==> config.mk <==
export PLATFORM = asap7
export DESIGN_NAME = wasm_stack_core
export DESIGN_NICKNAME = d
export VERILOG_FILES = /design/src/rtl/wasm_pkg.sv /design/src/rtl/leb128_decoder.sv /design/src/rtl/wasm_stack_core.sv
export SDC_FILE = /design/constraint.sdc
export NUM_CORES = 2
export LEC_CHECK = 0
export BUFFER_PORTS_ARGS = -buffer_cell BUFx2_ASAP7_75t_R
export CORE_MARGIN = 1.2
export CORE_UTILIZATION = 50
export CORNER = BC
export DETAILED_ROUTE_END_ITERATION = 16
export PLACE_DENSITY_LB_ADDON = 0.3
export SLEW_MARGIN = 20
export SYNTH_ARGS = -nofsm -noshare
export SYNTH_HDL_FRONTEND = slang
export SYNTH_SLANG_ARGS = --single-unit
export TNS_END_PERCENT = 50
==> constraint.sdc <==
# times in ps, capacitances in fF
create_clock -name clk -period 655 [get_ports clk]
set_clock_uncertainty 10 [all_clocks]
set_input_delay 131 -clock clk [delete_from_list [all_inputs] [get_ports clk]]
set_output_delay 131 -clock clk [all_outputs]
set_load 1 [all_outputs]
==> src/rtl/wasm_pkg.sv <==
// Shared opcode, trap and FSM definitions for the minimal WebAssembly stack core.
package wasm_pkg;

  localparam int STACK_DEPTH_DEFAULT = 16;

  localparam logic [7:0] OP_UNREACHABLE = 8'h00;
  localparam logic [7:0] OP_NOP         = 8'h01;
  localparam logic [7:0] OP_END         = 8'h0B;
  localparam logic [7:0] OP_DROP        = 8'h1A;
  localparam logic [7:0] OP_I32_CONST   = 8'h41;
  localparam logic [7:0] OP_I64_CONST   = 8'h42;
  localparam logic [7:0] OP_I32_EQZ     = 8'h45;
  localparam logic [7:0] OP_I32_EQ      = 8'h46;
  localparam logic [7:0] OP_I32_GE_U    = 8'h4F;
  localparam logic [7:0] OP_I64_EQZ     = 8'h50;
  localparam logic [7:0] OP_I64_EQ      = 8'h51;
  localparam logic [7:0] OP_I64_GE_U    = 8'h5A;
  localparam logic [7:0] OP_I32_ADD     = 8'h6A;
  localparam logic [7:0] OP_I32_SUB     = 8'h6B;
  localparam logic [7:0] OP_I64_ADD     = 8'h7C;
  localparam logic [7:0] OP_I64_SUB     = 8'h7D;

  typedef enum logic [3:0] {
    TRAP_NONE        = 4'd0,
    TRAP_ENDED       = 4'd1,
    TRAP_UNREACHABLE = 4'd2,
    TRAP_INVALID     = 4'd3,
    TRAP_UNDERFLOW   = 4'd4,
    TRAP_OVERFLOW    = 4'd5,
    TRAP_MEM_ERROR   = 4'd6
  } trap_t;

  typedef enum logic [1:0] {
    ST_FETCH = 2'd0,
    ST_EXEC  = 2'd1,
    ST_HALT  = 2'd2
  } state_t;

endpackage

==> src/rtl/leb128_decoder.sv <==
// Combinational signed LEB128 decoder for the i32/i64 const immediates.
module leb128_decoder (
  input  logic [79:0] window,
  input  logic        is64,
  output logic [63:0] value,
  output logic [3:0]  count,
  output logic        malformed
);

  logic [63:0] acc;
  logic        done;
  logic [3:0]  max_bytes;

  always_comb begin
    acc       = '0;
    done      = 1'b0;
    count     = 4'd0;
    max_bytes = is64 ? 4'd10 : 4'd5;
    for (int i = 0; i < 10; i++) begin
      if (!done && (4'(i) < max_bytes)) begin
        acc = acc | ({57'd0, window[8*i +: 7]} << (7*i));
        if (!window[8*i+7]) begin
          done  = 1'b1;
          count = 4'(i + 1);
          // Sign extension only matters while the payload is shorter than 64 bits.
          if (window[8*i+6] && (i < 9))
            acc = acc | (~64'd0 << (7*(i+1)));
        end
      end
    end
    malformed = !done;
    value     = is64 ? acc : {32'd0, acc[31:0]};
  end

endmodule

==> src/rtl/wasm_stack_core.sv <==
// Two-cycle-per-instruction WebAssembly stack machine executing straight-line bytecode from ROM.
module wasm_stack_core
  import wasm_pkg::*;
#(
  parameter int MEM_DEPTH   = 4,
  parameter int STACK_DEPTH = STACK_DEPTH_DEFAULT
) (
  input  logic                 clk,
  input  logic                 reset,
  output logic [63:0]          result,
  output logic                 result_empty,
  output logic [3:0]           trap,
  output logic [MEM_DEPTH:0]   mem_addr,
  output logic [3:0]           mem_extra,
  input  logic [127:0]         mem_data,
  input  logic                 mem_error
);

  localparam int SPW = $clog2(STACK_DEPTH);

  state_t               state;
  trap_t                trap_q, exec_trap;
  logic [MEM_DEPTH:0]   pc;
  logic [SPW:0]         sp;
  logic [63:0]          stk [STACK_DEPTH];

  logic [SPW-1:0]       top_idx, nos_idx, wr_idx;
  logic [SPW+1:0]       sp_ext, pop_ext, depth_after;
  logic [7:0]           op;
  logic [1:0]           pops;
  logic                 push;
  logic [63:0]          push_val, lhs, rhs;
  logic [3:0]           len, sel32, sel64;
  logic [63:0]          leb_value;
  logic [3:0]           leb_count;
  logic                 leb_bad;
  logic signed [63:0]   lhs32_s, rhs32_s, lhs64_s, rhs64_s;
  logic [63:0]          lhs32_u, rhs32_u;
  logic                 unused_bits;

  // Relational ops indexed as offsets from the eqz opcode of each width.
  function automatic logic cmp_rel(input logic [3:0] sel,
                                   input logic signed [63:0] a_s, input logic signed [63:0] b_s,
                                   input logic [63:0] a_u, input logic [63:0] b_u);
    case (sel)
      4'd1:    return a_u == b_u;
      4'd2:    return a_u != b_u;
      4'd3:    return a_s <  b_s;
      4'd4:    return a_u <  b_u;
      4'd5:    return a_s >  b_s;
      4'd6:    return a_u >  b_u;
      4'd7:    return a_s <= b_s;
      4'd8:    return a_u <= b_u;
      4'd9:    return a_s >= b_s;
      4'd10:   return a_u >= b_u;
      default: return 1'b0;
    endcase
  endfunction

  assign op          = mem_data[7:0];
  assign unused_bits = ^mem_data[127:88];
  assign mem_addr    = pc;
  assign mem_extra   = 4'hF;
  assign trap        = trap_q;

  assign top_idx = SPW'(sp - (SPW+1)'(1));
  assign nos_idx = SPW'(sp - (SPW+1)'(2));
  assign rhs     = stk[top_idx];
  assign lhs     = stk[nos_idx];

  assign result_empty = (sp == '0);
  assign result       = result_empty ? 64'd0 : rhs;

  assign lhs32_s = {{32{lhs[31]}}, lhs[31:0]};
  assign rhs32_s = {{32{rhs[31]}}, rhs[31:0]};
  assign lhs32_u = {32'd0, lhs[31:0]};
  assign rhs32_u = {32'd0, rhs[31:0]};
  assign lhs64_s = signed'(lhs);
  assign rhs64_s = signed'(rhs);
  assign sel32   = 4'(op - OP_I32_EQZ);
  assign sel64   = 4'(op - OP_I64_EQZ);

  leb128_decoder u_leb (
    .window    (mem_data[87:8]),
    .is64      (op == OP_I64_CONST),
    .value     (leb_value),
    .count     (leb_count),
    .malformed (leb_bad)
  );

  always_comb begin
    pops      = 2'd0;
    push      = 1'b0;
    push_val  = '0;
    len       = 4'd1;
    exec_trap = TRAP_NONE;
    if (op == OP_NOP) begin
      pops = 2'd0;
    end else if (op == OP_DROP) begin
      pops = 2'd1;
    end else if (op == OP_END) begin
      exec_trap = TRAP_ENDED;
    end else if (op == OP_UNREACHABLE) begin
      exec_trap = TRAP_UNREACHABLE;
    end else if (op == OP_I32_CONST || op == OP_I64_CONST) begin
      push     = 1'b1;
      push_val = leb_value;
      len      = 4'd1 + leb_count;
      if (leb_bad) exec_trap = TRAP_INVALID;
    end else if (op == OP_I32_EQZ) begin
      pops = 2'd1; push = 1'b1; push_val = {63'd0, rhs[31:0] == 32'd0};
    end else if (op == OP_I64_EQZ) begin
      pops = 2'd1; push = 1'b1; push_val = {63'd0, rhs == 64'd0};
    end else if (op >= OP_I32_EQ && op <= OP_I32_GE_U) begin
      pops = 2'd2; push = 1'b1;
      push_val = {63'd0, cmp_rel(sel32, lhs32_s, rhs32_s, lhs32_u, rhs32_u)};
    end else if (op >= OP_I64_EQ && op <= OP_I64_GE_U) begin
      pops = 2'd2; push = 1'b1;
      push_val = {63'd0, cmp_rel(sel64, lhs64_s, rhs64_s, lhs, rhs)};
    end else if (op == OP_I32_ADD) begin
      pops = 2'd2; push = 1'b1; push_val = {32'd0, lhs[31:0] + rhs[31:0]};
    end else if (op == OP_I32_SUB) begin
      pops = 2'd2; push = 1'b1; push_val = {32'd0, lhs[31:0] - rhs[31:0]};
    end else if (op == OP_I64_ADD) begin
      pops = 2'd2; push = 1'b1; push_val = lhs + rhs;
    end else if (op == OP_I64_SUB) begin
      pops = 2'd2; push = 1'b1; push_val = lhs - rhs;
    end else begin
      exec_trap = TRAP_INVALID;
    end

    sp_ext      = (SPW+2)'(sp);
    pop_ext     = (SPW+2)'(pops);
    depth_after = sp_ext - pop_ext + (SPW+2)'(push);
    if (exec_trap == TRAP_NONE) begin
      if (pop_ext > sp_ext)
        exec_trap = TRAP_UNDERFLOW;
      else if (depth_after > (SPW+2)'(STACK_DEPTH))
        exec_trap = TRAP_OVERFLOW;
    end
    // A failed ROM read makes the fetched byte meaningless, so it overrides any decode outcome.
    if (mem_error) exec_trap = TRAP_MEM_ERROR;
  end

  assign wr_idx = SPW'(sp_ext - pop_ext);

  always_ff @(posedge clk or negedge reset) begin
    if (!reset) begin
      state  <= ST_FETCH;
      pc     <= '0;
      sp     <= '0;
      trap_q <= TRAP_NONE;
    end else begin
      case (state)
        ST_FETCH: state <= ST_EXEC;
        ST_EXEC: begin
          if (exec_trap != TRAP_NONE) begin
            trap_q <= exec_trap;
            state  <= ST_HALT;
          end else begin
            pc    <= pc + (MEM_DEPTH+1)'(len);
            sp    <= depth_after[SPW:0];
            state <= ST_FETCH;
          end
        end
        default: state <= ST_HALT;
      endcase
    end
  end

  always_ff @(posedge clk) begin
    if (state == ST_EXEC && exec_trap == TRAP_NONE && push)
      stk[wr_idx] <= push_val;
  end

endmodule

## Word-level counts from Yosys, hierarchy flattened

Memory sizes are Yosys's and may differ from the RTL's.
Cells that the tools add are included.

| storage, ports and cells | value |
|---|---|
| register bits | 16 |
| memory bits (writable) | 1024 |
| input bits | 131 |
| output and inout bits | 78 |
| logic and storage cells | 267 |
| memories kept | 1 |

| operators by class | value |
|---|---|
| add/subtract/negate cells | 12 |
| magnitude comparators | 32 |
| equality and inequality tests | 36 |
| multiplexer cells | 139 |
| bitwise gates (word level) | 10 |
| reductions and logical operators | 33 |

Memories:

| name | words | bits a word | read ports | clocked after memory_dff | write ports | RTL line | RTL |
|---|---|---|---|---|---|---|---|
| stk | 16 | 64 | 2 | 0 | 1 | wasm_stack_core.sv:25 | `logic [63:0] stk [STACK_DEPTH];` |

Operators by type and width:

| cell | number |
|---|---|
| 64-bit 2-to-1 mux | 43 |
| 4-bit 2-to-1 mux | 33 |
| 64-bit greater-or-equal comparator | 2 |
| 64-bit > comparator | 2 |
| 64-bit less-or-equal comparator | 2 |
| 64-bit less-than comparator | 2 |
| 64-bit adder | 1 |
| 64-bit equality test | 1 |
| 8-bit by 7-bit equality test with 1-bit output (second input constant) | 8 |
| 32-bit greater-or-equal comparator | 2 |
| 32-bit > comparator | 2 |
| 32-bit less-or-equal comparator | 2 |
| 64-bit zero test | 1 |
| 32-bit less-than comparator | 2 |
| 64-bit inequality test | 1 |
| 64-bit by 14-bit bitwise OR with 64-bit output | 1 |
| 64-bit by 21-bit bitwise OR with 64-bit output | 1 |
| 64-bit by 28-bit bitwise OR with 64-bit output | 1 |
| 64-bit by 35-bit bitwise OR with 64-bit output | 1 |
| 64-bit by 42-bit bitwise OR with 64-bit output | 1 |
| 64-bit by 49-bit bitwise OR with 64-bit output | 1 |
| 64-bit by 56-bit bitwise OR with 64-bit output | 1 |
| 64-bit by 63-bit bitwise OR with 64-bit output | 1 |
| 64-bit bitwise OR | 1 |
| 43 further kinds | 149 |

## Longest topological paths before layout

| depth | value |
|---|---|
| depth after elaboration | 46 |
| gate-level depth with buffers | 25 |
| depth with buffers taken out | 19 |

## Hierarchy

From an unflattened synthesis, not the netlist that was laid out.

| unflattened totals | value |
|---|---|
| cells, all modules | 9085 |
| area total of the unflattened synthesis | 1081.267 µm² |

By module, submodules not included:

| module | instances | cells each | area an instance (µm²) | sequential area each (µm²) |
|---|---|---|---|---|
| wasm_stack_core | 1 | 8942 | 1068.145 | 304.285 |
| leb128_decoder | 1 | 143 | 13.122 | 0.000 |

## Worst setup path after synthesis

No wires, ideal clock.

| timing path | value |
|---|---|
| path type | input to register |
| from | in mem_data[2] |
| to | mem stk[6][55] |
| setup time | 15.1 ps |
| arrival | 655.8 ps |
| required time | 629.9 ps |
| path slack | -25.8 ps |
| cell stages on the path | 22 |
| buffers on the path | 5 |
| cells stage by stage | BUFx2 -> AND3x1 -> AND4x1 -> NAND2x1 -> AND5x1 -> INVx1 -> FAx1 -> INVx1 -> NOR3x1 -> AND2x2 -> OA21x2 -> AO21x1 -> AND3x1 -> OR3x1 -> AND3x1 -> NAND2x1 -> BUFx2 -> OR3x1 -> BUFx2 -> BUFx2 -> BUFx2 -> OA21x2 |

| on the way | value |
|---|---|
| cells in the longest elaborated chain, start to end | 46 |
| elaborated cells on any way between the ends | 170 |
| those cells by class | add/sub (2); order compare (16); eq/ne (11); mux (106); bitwise (9); reduce/logical (26) |

Ends and longest elaborated chain:

| what | RTL line | RTL |
|---|---|---|
| from (decl) | wasm_stack_core.sv:15 | `input logic [127:0] mem_data,` |
| branches (longest 46 deep; another with 1-bit by 4-bit less-than comparator with 1-bit output) | n/a |  |
| to (decl) | wasm_stack_core.sv:25 |  |

Parallel ways; which one is timed is not known.

## Final worst setup path

| timing path | value |
|---|---|
| from | reg sp[0] |
| to | mem stk[7][62] |

| on the way | value |
|---|---|
| cells in the longest elaborated chain, start to end | 16 |
| elaborated cells on any way between the ends | 31 |
| those cells by class | add/sub (6); order compare (2); mux (19); reduce/logical (3); memory (1) |

Ends and longest elaborated chain:

| what | RTL line | RTL |
|---|---|---|
| from (decl) | wasm_stack_core.sv:24 | `logic [SPW:0] sp;` |
| from (signal assigned) | wasm_stack_core.sv:162 | `sp <= depth_after[SPW:0];` |
| 4-bit by 2-bit subtractor with 4-bit output or 4-bit by 1-bit subtractor with 4-bit output (tied branches) | wasm_stack_core.sv:67, wasm_stack_core.sv:66 |  |
| memory read 16 x 64 bit | n/a |  |
| 64-bit subtractor | wasm_stack_core.sv:127 | `pops = 2'd2; push = 1'b1; push_val = lhs - rhs;` |
| 64-bit 2-to-1 mux | wasm_stack_core.sv:126 | `end else if (op == OP_I64_SUB) begin` |
| 64-bit 2-to-1 mux | wasm_stack_core.sv:124 | `end else if (op == OP_I64_ADD) begin` |
| 64-bit 2-to-1 mux | wasm_stack_core.sv:122 | `end else if (op == OP_I32_SUB) begin` |
| 64-bit 2-to-1 mux | wasm_stack_core.sv:120 | `end else if (op == OP_I32_ADD) begin` |
| 64-bit 2-to-1 mux | wasm_stack_core.sv:117 | `end else if (op >= OP_I64_EQ && op <= OP_I64_GE_U) begin` |
| 64-bit 2-to-1 mux | wasm_stack_core.sv:114 | `end else if (op >= OP_I32_EQ && op <= OP_I32_GE_U) begin` |
| 64-bit 2-to-1 mux | wasm_stack_core.sv:112 | `end else if (op == OP_I64_EQZ) begin` |
| 64-bit 2-to-1 mux | wasm_stack_core.sv:110 | `end else if (op == OP_I32_EQZ) begin` |
| 64-bit 2-to-1 mux | wasm_stack_core.sv:105 | `end else if (op == OP_I32_CONST \|\| op == OP_I64_CONST) begin` |
| 64-bit 2-to-1 mux | wasm_stack_core.sv:103 | `end else if (op == OP_UNREACHABLE) begin` |
| 64-bit 2-to-1 mux | wasm_stack_core.sv:101 | `end else if (op == OP_END) begin` |
| 64-bit 2-to-1 mux | wasm_stack_core.sv:99 | `end else if (op == OP_DROP) begin` |
| 64-bit 2-to-1 mux | wasm_stack_core.sv:97 | `if (op == OP_NOP) begin` |

Several ways; a longest one is shown, not always the timed one.

==> results.py <==
metrics = {
    "layout": {
        "area_delta_synth_final_pct": 4.463,
        "final_nets": 8947,
        "final_area_mm2": 0.001126,
        "drive_gt1_share_pct": 42.24,
        "final_cell_mix": "NAND2x1 (1613), OA21x2 (1184), DFFHQNx1 (1024)",
        "diodes": 0,
        "final_common_cell": "NAND2x1",
    },
    "synthesis": {
        "synth_fa_ha_area_share_pct": 1.415,
        "synth-xor-area-share_pct": 2.388,
        "synth_warnings": 1,
        "synth_comb_area_leader": "compound AO/OA/AOI/OAI gates",
        "synth-simple-area-share_pct": 25.52,
        "synth_compound_area_share_pct": 34.02,
        "avgSynthCellArea_um2": 0.1215,
        "ys_types": 56,
        "synthCells": 8870,
        "synthesis.area_mm2": 0.001078,
        "synth-seq-cells": 1039,
        "synth_sequential_area_ratio_pct": 28.23,
    },
    "detailed_routing": {
        "dr.pass1.iters": 6,
        "wl_per_cell_um": 3.456,
        "vias": 86460,
        "first_iter_violations": 2212,
        "drc_errors": 0,
        "viasPerCell": 9.313,
        "postRouteAntennaNets": 0,
        "totalWireLength_um": 32090,
    },
    "clock_tree": {
        "root_buffer": "BUFx16f",
        "cts_tree": "built",
        "cts.reportedPaths.clkPinSlew_ps": 14,
        "clk_path_buf_depth": 3,
        "cts_sinks": 1039,
        "worstSkewPairLatency_ps": 86,
        "htreeDepth": 2,
        "cts_buffers": 55,
    },
    "timing": {
        "timing.fmax_mhz": 1455,
        "finalHoldViolCount": 0,
        "setup_viol": 317,
        "max_slew_margin_pct": 7.501,
        "drv_slew": 0,
        "tightest_slew_ps": 296.0,
        "min_period_over_period_pct": 105.0,
        "whs_ps": 25.73,
        "setup_slack_ps": -32.50,
        "min_period_ps": 687.5,
        "finalSetupTns_ps": -4930,
    },
    "floorplan": {
        "ios": 209,
        "coreArea_mm2": 0.002139,
        "fp.dieArea_mm2": 0.002384,
        "rows": 171,
        "dieWidth_um": 48.83,
        "die_h_um": 48.83,
        "start_util_pct": 50.38,
    },
    "worst_setup_path": {
        "ff2ff_path_depth": 19,
        "worstPathArrival_ps": 745,
        "cp-end-kind": "flop",
        "startpoint_type": "flop",
        "r2r-start": "sp[0]",
        "crit_slowest_cell": "OA211x2",
        "critPathKind": "reg2reg",
        "r2r_setup_slack_ps": -33,
        "required_ps": 712,
        "r2r_end": "stk[7][62]",
        "crit_chain": "BUFx6f, BUFx24, OA211x2, AOI211x1, OR3x1, BUFx3, AOI211x1, OR2x6, OR4x2, OR4x1, OA211x2, OA21x2, OA211x2, NOR2x1, AOI211x1, XOR2x2, AO221x1, BUFx6f, OA21x2",
        "max_stage_delay_ps": 85,
        "crit_path_max_fanout": 124,
    },
    "worst_hold_path": {
        "whs_path_depth": 1,
        "hold_start": "stk[13][58]",
        "min_to": "stk[13][58]",
        "hold_class": "reg2reg",
    },
    "pwr": {
        "ir_worst_vdd_mv": 3.137,
        "totalPowerFinal_w": 0.004692,
        "powerDensity_mw_per_mm2": 4168,
        "leakage_nw": 926.9,
    },
    "run": {
        "maxCapViolations": 0,
    },
    "global_routing": {
        "track_usage_pct": 15.35,
        "overflow": 0,
        "grt_max_degree": 125,
        "grt_pass1_vias": 72180,
        "grt_pass1_wl_um": 45000,
    },
    "place": {
        "place_area_mm2": 0.001090,
        "gp_congestion": 0.6505,
        "port_buffers": 157,
        "hpwlAfterDp_um": 22580,
    },
    "outcome": {
        "violations": "negative setup slack",
        "status": "complete, but fails checks",
    },
}
-- synthesized netlist by cell type, drive strengths merged --
cell	number	area share [%]
AOI21	210	2.3
AO22	24	0.29
AO222	14	0.23
OR3	369	3.0
NAND2	1626	13
AOI221	5	0.095
AO21	303	2.5
OR2	190	1.6
AND4	33	0.31
AND2	419	3.4
AO32	15	0.16
DFFHQN	1024	28
AO31	10	0.22
TIEHI	1	0.0041
OA31	22	0.45
AO211	53	1.1
MAJ	110	1.3
OA211	765	8.3
OR5	20	0.22
AOI22	35	0.47
FA	4	0.076
AOI211	266	4.3
INV	657	2.7
TIELO	1	0.0041
OR4	72	0.68
AND5	13	0.14
DFFASRHQN	15	0.53
BUF	762	5.7
XNOR2	110	1.6
OA221	3	0.065
NAND3	17	0.25
OA222	4	0.065
XOR2	50	0.74
AO221	74	1.0
OAI22	11	0.15
OA21	1184	11
OA22	31	0.42
OAI21	66	0.71
NOR3	66	0.98
NOR2	112	0.91
AND3	104	0.85
-- cell type report --
class / count / area [um^2]
Clock buffer: 89 / 29.19
Clock inverter: 12 / 2.391
Fill cell: 10590 / 1013
Inverter: 657 / 28.97
Multi-Input combinational cell: 6412 / 684.9
Sequential cell: 1039 / 304.3
Tap cell: 428 / 12.48
Tie cell: 20 / 0.8748
Timing Repair Buffer: 627 / 62.80
-- critical path, delay by kind of cell, from the launching register on --
kind	cells	cell delay [ps]
and+or+nand+nor	5	134
DFF	1	43
xor gates and xnor gates	1	27
buffers and inverters	4	79
AOI/OAI and AO/OA	9	267
-- worst max-delay path by stage --
stage	to	slack, ps	start
global placement	stk[14][32]	7	mem_data[2]
finish	stk[7][62]	-33	sp[0]
floorplan	stk[4][50]	-0.9	mem_data[2]
CTS	stk[5][0]	11	sp[0]
global route	stk[5][0]	-3	sp[1]
detailed placement	stk[14][45]	2	mem_data[2]
-- where the power goes --
part           leakage [nW]  switching (W)  total [W]  internal (W)
logic                   762      0.0000432  0.0000709     0.0000269
registers               134              0    0.00237       0.00237
clock network          30.7       0.000921    0.00225       0.00133
-- cell families after synthesis --
kind of cell	count (synthesis)
AO/OA/AOI/OAI	3095
XOR/XNOR	160
adder cells (fa/ha/maj)	114
buffers and inverters	1419
flip-flops	1039
other	2
AND/OR/NAND/NOR	3041
-- flip-flops by register name, indices dropped and copies added, names as in the netlist --
name      count
sp            5
state         2
stk        1024
mem_addr      5
trap          3
-- through the flow --
step,worst slack (ps),instances,util (%)
after floorplan,-0.9446,8888,-
after global placement,6.753,9152,50.95
after detailed placement,2.386,9152,50.95
after CTS,11.12,9253,52.42
after global routing,-3.285,9284,52.63
final,-32.50,9284,52.63
-- metal layers --
layer  GRT usage, %  vias up  wire length, um
M1                -    30620                -
M6           0.1727        4               77
M2            36.81    47670            11030
M7          0.03005        -                5
M3            29.67     7494            14650
M5            2.234       40              728
M4            6.249      636             5593
-- repair_timing --
item / in CTS / in global routing
hold buffers: 0 / 0
setup buffers: 0 / 29
gates resized for setup: 0 / 32
endpoints found under the setup margin: 0 / 300
No activity file was read; power rests on OpenSTA's default activity.
